## src/rtl/bk_adder_pipe.sv

```systemverilog
// Pipelined Brent-Kung prefix adder/subtractor with valid/ready flow control.
// The 2*log2(WIDTH)-1 prefix levels are spread evenly across STAGES register slices.
module bk_adder_pipe #(
    parameter int unsigned WIDTH  = 16,
    parameter int unsigned STAGES = 3,
    parameter int unsigned TAG_W  = 4
) (
    input  logic             clk,
    input  logic             rst_n,
    input  logic             in_valid,
    output logic             in_ready,
    input  logic [WIDTH-1:0] in_a,
    input  logic [WIDTH-1:0] in_b,
    input  logic             in_cin,
    input  logic             in_sub,
    input  logic [TAG_W-1:0] in_tag,
    output logic             out_valid,
    input  logic             out_ready,
    output logic [WIDTH-1:0] out_sum,
    output logic             out_cout,
    output logic             out_ovf,
    output logic [TAG_W-1:0] out_tag
);

    localparam int unsigned LOG  = $clog2(WIDTH);
    localparam int unsigned NLVL = 2 * LOG - 1;
    localparam int unsigned NMID = (STAGES > 1) ? STAGES - 1 : 1;

    typedef struct packed {
        logic [WIDTH-1:0] g;    // group generate; holds the prefix carry once the tree is done
        logic [WIDTH-1:0] p;    // group propagate
        logic [WIDTH-1:0] x;    // bitwise propagate, needed again for the sum
        logic             cin;
        logic             a_msb;
        logic             b_msb;
        logic [TAG_W-1:0] tag;
    } stage_t;

    // Levels 0..LOG-1 are the up-sweep, the remaining LOG-1 levels the down-sweep.
    function automatic logic [2*WIDTH-1:0] bk_level(input logic [WIDTH-1:0] g,
                                                    input logic [WIDTH-1:0] p,
                                                    input int unsigned      lvl);
        logic [WIDTH-1:0] m;
        logic [WIDTH-1:0] go;
        logic [WIDTH-1:0] po;
        int unsigned      span;
        logic             sel;
        m = '0;
        if (lvl < LOG) span = 32'd1 << lvl;
        else           span = 32'd1 << (2 * LOG - 2 - lvl);
        for (int unsigned i = 0; i < WIDTH; i++) begin
            if (lvl < LOG) sel = ((i + 1) % (2 * span) == 0);
            else           sel = ((i + 1) % (2 * span) == span) && (i >= 2 * span);
            if (sel) m = m | ({{(WIDTH-1){1'b0}}, 1'b1} << i);
        end
        go = g | (m & p & (g << span));
        po = (p & ~m) | (m & p & (p << span));
        return {go, po};
    endfunction

    logic [STAGES-1:0] r_vld;
    logic [STAGES-1:0] w_free;
    stage_t [STAGES-1:0] w_src;
    stage_t [NMID-1:0]   r_mid;
    stage_t              w_pg;
    logic [WIDTH-1:0]    w_b;
    logic                w_ci;
    logic [WIDTH-1:0]    r_sum;
    logic                r_cout;
    logic                r_ovf;
    logic [TAG_W-1:0]    r_tag;

    always_comb begin
        w_b        = in_sub ? ~in_b : in_b;
        w_ci       = in_sub ? ~in_cin : in_cin;
        w_pg       = '0;
        w_pg.x     = in_a ^ w_b;
        w_pg.p     = w_pg.x;
        w_pg.g     = in_a & w_b;
        w_pg.g[0]  = w_pg.g[0] | (w_pg.x[0] & w_ci);
        w_pg.cin   = w_ci;
        w_pg.a_msb = in_a[WIDTH-1];
        w_pg.b_msb = w_b[WIDTH-1];
        w_pg.tag   = in_tag;
    end

    assign w_src[0] = w_pg;

    for (genvar s = 0; s < STAGES; s++) begin : g_stage
        localparam int unsigned LVL_LO = s * NLVL / STAGES;
        localparam int unsigned LVL_HI = (s + 1) * NLVL / STAGES;

        stage_t w_lvl;
        logic   w_vld_in;

        always_comb begin
            w_lvl = w_src[s];
            for (int unsigned l = LVL_LO; l < LVL_HI; l++) begin
                {w_lvl.g, w_lvl.p} = bk_level(w_lvl.g, w_lvl.p, l);
            end
        end

        // A slice may load if any slice at or beyond it is empty, or the output drains.
        assign w_free[s] = out_ready || !(&r_vld[STAGES-1:s]);

        if (s == 0) begin : g_head
            assign w_vld_in = in_valid;
        end else begin : g_body
            assign w_vld_in = r_vld[s-1];
        end

        always_ff @(posedge clk) begin
            if (!rst_n)         r_vld[s] <= 1'b0;
            else if (w_free[s]) r_vld[s] <= w_vld_in;
        end

        if (s < STAGES - 1) begin : g_mid
            assign w_src[s+1] = r_mid[s];

            always_ff @(posedge clk) begin
                if (!rst_n)         r_mid[s] <= '0;
                else if (w_free[s]) r_mid[s] <= w_lvl;
            end
        end else begin : g_out
            logic [WIDTH-1:0] w_carry;
            logic [WIDTH-1:0] w_sum;
            logic             w_unused_p;

            assign w_carry    = {w_lvl.g[WIDTH-2:0], w_lvl.cin};
            assign w_sum      = w_lvl.x ^ w_carry;
            assign w_unused_p = ^w_lvl.p;

            always_ff @(posedge clk) begin
                if (!rst_n) begin
                    r_sum  <= '0;
                    r_cout <= 1'b0;
                    r_ovf  <= 1'b0;
                    r_tag  <= '0;
                end else if (w_free[s]) begin
                    r_sum  <= w_sum;
                    r_cout <= w_lvl.g[WIDTH-1];
                    r_ovf  <= (w_lvl.a_msb == w_lvl.b_msb) && (w_sum[WIDTH-1] != w_lvl.a_msb);
                    r_tag  <= w_lvl.tag;
                end
            end
        end
    end

    assign in_ready  = w_free[0];
    assign out_valid = r_vld[STAGES-1];
    assign out_sum   = r_sum;
    assign out_cout  = r_cout;
    assign out_ovf   = r_ovf;
    assign out_tag   = r_tag;

endmodule

```

## config.mk

```make
export PLATFORM = ihp-sg13g2
export DESIGN_NAME = bk_adder_pipe
export DESIGN_NICKNAME = d
export VERILOG_FILES = /design/src/rtl/bk_adder_pipe.sv
export SDC_FILE = /design/constraint.sdc
export NUM_CORES = 1
export LEC_CHECK = 0
export ABC_AREA = 1
export BUFFER_PORTS_ARGS = -buffer_cell sg13g2_buf_2
export CORE_MARGIN = 35
export CORE_UTILIZATION = 50
export DETAILED_ROUTE_END_ITERATION = 10
export PLACE_DENSITY_LB_ADDON = 0.3
export SLEW_MARGIN = 10
export SYNTH_ARGS = -nofsm -noshare
export SYNTH_HDL_FRONTEND = slang
export SYNTH_SLANG_ARGS = --single-unit
```

## constraint.sdc

```tcl
create_clock -name clk -period 1.3 [get_ports clk]
set_input_delay 0.065 -clock clk [delete_from_list [all_inputs] [get_ports clk]]
set_output_delay 0.065 -clock clk [all_outputs]
set_load 0.005 [all_outputs]
```

; Word level (Yosys, flattened, before mapping)
; Cells that the tools add are included.
[totals]
in_bits = 42
elab_cells = 67
output_inout_bits = 24
reg_bits = 134
[op_classes]
n_reduce_logical = 9
n_bitwise = 33
n_eq_ne = 2
mux = 2
[op_table]
columns = operator, n
row1 = 16-bit AND, 8
row2 = 16-bit bitwise OR, 7
row3 = 15-bit by 16-bit bitwise OR with 16-bit output, 3
row4 = 15-bit bitwise OR, 3
row5 = 16-bit XOR, 2
row6 = 12-bit by 16-bit AND with 16-bit output, 1
row7 = 14-bit by 16-bit AND with 16-bit output, 1
row8 = 15-bit by 16-bit AND with 16-bit output, 1
row9 = 16-bit two-way mux, 1
row10 = 16-bit inverter, 1
row11 = "1-bit by 15-bit AND with 15-bit output, first input constant", 1
row12 = 12-bit by 15-bit AND with 15-bit output, 1
row13 = 14-bit by 15-bit AND with 15-bit output, 1
row14 = 1-bit zero test, 3
row15 = 1-bit logical OR, 3
row16 = 3-bit AND reduction, 1
row17 = 2-bit AND reduction, 1
row18 = 1-bit AND, 1
row19 = 1-bit == test, 1
row20 = 1-bit logical AND, 1
row21 = 1-bit two-way mux, 1
row22 = 1-bit inequality test, 1
row23 = 1-bit inverter, 1
row24 = 1-bit bitwise OR, 1

; Depth between registers and ports, before layout
[depth]
word_depth = 9
depth_mapped = 11
mapped_depth_nobuf = 11

; Worst setup path after synthesis
; OpenSTA, ideal clock, no wires.
[synth_path]
path_kind = register -> register
start = reg r_vld[2] (netlist: out_valid)
end = reg r_mid[40] (netlist bit)
n_path_buf = 3
synth_period_minus_slack_ns = 1.034
required_ns = 1.174
path_slack_ns = 0.266
path_stages_with_launch = 10
setup_time_ns = 0.126
t_arrival_ns = 0.908
path_cell_list = dfrbpq_1 > nor2b_2 > inv_4 > nor2_2 > buf_2 > nand2_2 > buf_4 > buf_4 > o21ai_1 > a21oi_1
[synth_via]
elab_chain_cells = 3
[synth_lines]
columns = item, line_no
row1 = start: declaration, 61  ; logic [STAGES-1:0] r_vld;
row2 = start signal: indexed assignment, 114  ; else if (w_free[s]) r_vld[s] <= w_vld_in;
row3 = 3-bit AND reduction, 104  ; assign w_free[s] = out_ready || !(&r_vld[STAGES-1:s]);
row4 = 1-bit zero test, 104
row5 = 1-bit logical OR, 104
row6 = end signal: indexed assignment, 122  ; else if (w_free[s]) r_mid[s] <= w_lvl;
row7 = end: declaration, 64  ; stage_t [NMID-1:0] r_mid;
; No other way between the ends.
; A chain may end at the register's enable or synchronous reset.

; Worst setup path in the final report
[layout_path]
start = reg r_vld[2] (netlist: out_valid)
end = out in_ready
[layout_via]
elab_chain_cells = 3
[layout_lines]
columns = item, line_no
row1 = 3-bit AND reduction, 104
row2 = 1-bit zero test, 104
row3 = 1-bit logical OR, 104
row4 = end: declaration, 11  ; output logic in_ready,
; No other way between the ends.

==> impl_metrics.csv <==
group,metric,value,unit
power_and_ir_drop,p_int,7.13,mW
critical_path,r2r_end,"r_mid[53]",
critical_path,reg2reg_slack,60,ps
power_and_ir_drop,p_leak,426,nW
floorplan,die_w,209,um
critical_path,worstPathCellList,"nor2b_2 -> inv_4 -> nor2_2 -> nand2_2 -> buf_8 -> buf_8",
worst_hold_path,hp-start,"in_b[6]",
timing,drv_fanout,1,
timing,max_slew.worst_pin.slew,202,ps
critical_path,max_stage_delay,190,ps
layout,final_nets,915,
placed_design,gp_congestion,0.542,
synthesis,synth_seq_area_share,57.6,%
global_route,grt_max_degree,17,
synthesis,synthFlopType,"dfrbpq_1",
clock_network,cts.sinks,113,
critical_path,required,1240,ps
critical_path,crit_fanout,4,
synthesis,syn_area_per_cell,16.5,sq um
detailed_routing,wl_per_cell,21.9,um
critical_path,cp-end-kind,"output port",
critical_path,worstSetupStartpointType,"flop",
clock_network,clock_path_buffers,3,
critical_path,path_class,"reg -> out",
run,maxCapViolCount,0,
timing,max_slew_margin,91.9,%
clock_network,clock_latency,440,ps
synthesis,ys_types,24,
global_route,grt_pass1_wl,30700,um
global_route,grt_pass1_vias,4910,
clock_network,cts_root_buf,"buf_4",
floorplan,rows,35,
floorplan,initial_utilization,52.6,%
worst_hold_path,hold_class,"in -> reg",
layout,multiInputGateArea,0.00332,sq mm
timing,max_freq,0.805,GHz
clock_network,clk_pin_slew,40,ps
worst_hold_path,hold_depth,5,
detailed_routing,avgViaCountPerCell,5.19,
clock_network,cts_buffers,49,
synthesis,synth_top_area_cell,"dfrbpq_1",
critical_path,reg2reg_depth,9,
power_and_ir_drop,pwr-share-comb,7.2,%
placed_design,place_hpwl,14400,um
critical_path,r2r-start,"out_valid",
power_and_ir_drop,p_seq_share,58.6,%
critical_path,cpLargestDelayFamily,"simple AND/OR/NAND/NOR gates",
layout,stdcell_count,886,
critical_path,cp_num_cells,6,
critical_path,crit_buf_inv,3,
timing,finClkSkew,10.7,ps
timing,grt_setup_unrepaired,"yes",
timing,setup_violations,0,
floorplan,die-area,0.0435,sq mm
critical_path,crit_path_frequent_cell,"buf_8",
power_and_ir_drop,p_clk_share,34.2,%
synthesis,syn-cell-area,0.00961,sq mm
global_route,grt_usage,6.16,%
placed_design,dp_cells,777,
synthesis,ys_ff_latch,113,
clock_network,cts_tree,"done",
floorplan,ioPinCount,66,
timing,hold_viol,0,
placed_design,place.port_buffers,65,
worst_hold_path,hold_end,"r_mid[45]",
detailed_routing,dr.pass1.iters,4,
synthesis,syn-instance-count,581,
layout,fin_util,70.0,%
timing,drv_slew,0,
synthesis,synth_top_area_share,57.6,%
layout,fillers,848,
timing,finalCritPeriodShare,95.5,%
layout,diodes,0,
clock_network,h-tree-depth,5,
detailed_routing,wl,19400,um
power_and_ir_drop,switchingPower,1.52,mW
power_and_ir_drop,vdd_ir_drop_max,14600,uV
synthesis,synth_warnings,1,
power_and_ir_drop,p_per_area,676,mW/mm^2
status,status,"finished, violations left",
layout,drive_gt1_share,16.0,%
synthesis,netlist_top_cells_area,"dfrbpq_1 (58%), a21oi_1 (12%), o21ai_1 (9.0%), inv_1 (4.2%), xnor2_1 (3.8%)",
status,failed_checks,"fanout limit",
power_and_ir_drop,p_sw_share,17.6,%
floorplan,core-area,0.0183,sq mm
floorplan,die_h,209,um
critical_path,crit_slowest_cell,"dfrbpq_1",
floorplan,n_tap_cell,0,
detailed_routing,vias,4594,
detailed_routing,drc,0,
global_route,grt_remaining_overflow,0,
detailed_routing,ant_nets,0,
detailed_routing,first_iter_violations,225,
critical_path,arrival,1180,ps
layout,seqCellArea,0.00554,sq mm
layout,area_growth,33.2,%
timing,min_period,1240,ps
global_route,antenna_found_initial,0,
==> area by class of cell <==
| cell class | count | area share [%] |
|---|---|---|
| clock buffers | 49 | 6.69 |
| clock inverters | 15 | 0.638 |
| inverters | 76 | 3.33 |
| multi-input cells | 356 | 26.0 |
| flip-flops and latches | 113 | 43.2 |
| tie cells | 113 | 6.40 |
| repair buffers | 164 | 13.8 |
==> worst reg2reg max path, stage delays in order, from the launching register on <==
cell,delay [ps]
dfrbpq_1,190
nor2b_2,140
inv_4,40
nor2_2,100
nand2_2,110
buf_4,130
buf_2,110
buf_2,110
o21ai_1,140
a21oi_1,60
==> metal layers <==
metal   vias up  GRT usage [%]  wire length [um]
Metal2     2038           14.6              9910
Metal3       76           10.4              9140
Metal4        0          0.112               378
Metal1     2480              -                 -
Metal5        -              0                 0
==> through the flow <==
| stage | instance area (sq um) | hold slack (ps) | setup TNS, ps | setup slack, ps | power, mW |
|---|---|---|---|---|---|
| CTS | 12800 | 6.28 | 0 | 10.8 | 8.67 |
| finish | 12800 | 21.2 | 0 | 58.5 | 8.65 |
| global route | 12800 | 11.5 | -41.7 | -24.3 | 8.97 |
| detailed placement | 11100 | 235 | 0 | 24.9 | 5.65 |
| global placement | 11100 | 235 | 0 | 81.5 | 5.63 |
| floorplan | 10400 | 165 | 0 | 266 | 5.43 |
==> power groups by stage <==
stage                     Sequential, mW  Clock (mW)  Combinational [mW]
after floorplan                     5.08           0               0.349
after global placement              5.11           0               0.515
after detailed placement            5.12           0               0.530
after CTS                           5.07        2.98               0.617
after global routing                5.08        3.18               0.709
final                               5.07        2.96               0.624
==> synthesized netlist by cell type, types with 2 or more instances <==
cell type and instances:
dfrbpq_1 113, xor2_1 13, xnor2_1 25, inv_4 2, nand3_1 6, buf_4 5
nor3_1 2, buf_2 9, o21ai_1 95, nand2b_1 7, nand2_1 48, buf_1 20
inv_1 74, nor2_1 25, nor2b_1 5, a21oi_1 124
==> placed cells by master, fill, tap and decap left out, drive strengths merged, types with 2 or more instances in the layout <==
master       instances
a21oi              124
buf                173
dfrbpq             113
dlygate4sd3         40
inv                 91
nand2               49
nand2b               7
nand3                6
nor2                26
nor2b                6
nor3                 2
o21ai               95
tiehi              113
xnor2               25
xor2                13
==> registers in the layout, indices dropped and copies added, names as in the netlist <==
| register | flops |
|---|---|
| g_stage.g_out.w_carry | 1 |
| g_stage.w_lvl | 30 |
| g_stage.w_vld_in | 2 |
| out_cout | 1 |
| out_ovf | 1 |
| out_sum | 16 |
| out_tag | 4 |
| out_valid | 1 |
| r_mid | 57 |
==> worst max path at each step <==
stage	endpoint	startpoint	slack [ps]
detailed placement	g_stage[1].w_lvl[14]	out_valid	20
finish	in_ready	out_valid	60
CTS	r_mid[95]	out_valid	10
floorplan	r_mid[40]	out_valid	270
global placement	r_mid[99]	out_valid	80
global route	r_mid[53]	out_valid	-20
==> logic make-up (layout without fill, tap and decap cells) <==
group	count (synthesis)	after routing	synth area share [%]
AO/OA/AOI/OAI	221	221	20.9
flip-flops	113	113	57.6
buffers and inverters	111	304	7.78
AND/OR/NAND/NOR	97	97	7.89
XOR/XNOR	38	38	5.74
other	1	113	0.0755
==> what timing repair did <==
action                                  4_1_cts  5_1_grt
gates resized for setup                       5       17
endpoints found under the setup margin        2       42
pin swaps                                     2        2
hold buffers                                 40        0
endpoints found under the hold margin        48        0
setup buffers                                 6        0
No activity file was read; power rests on OpenSTA's default activity.
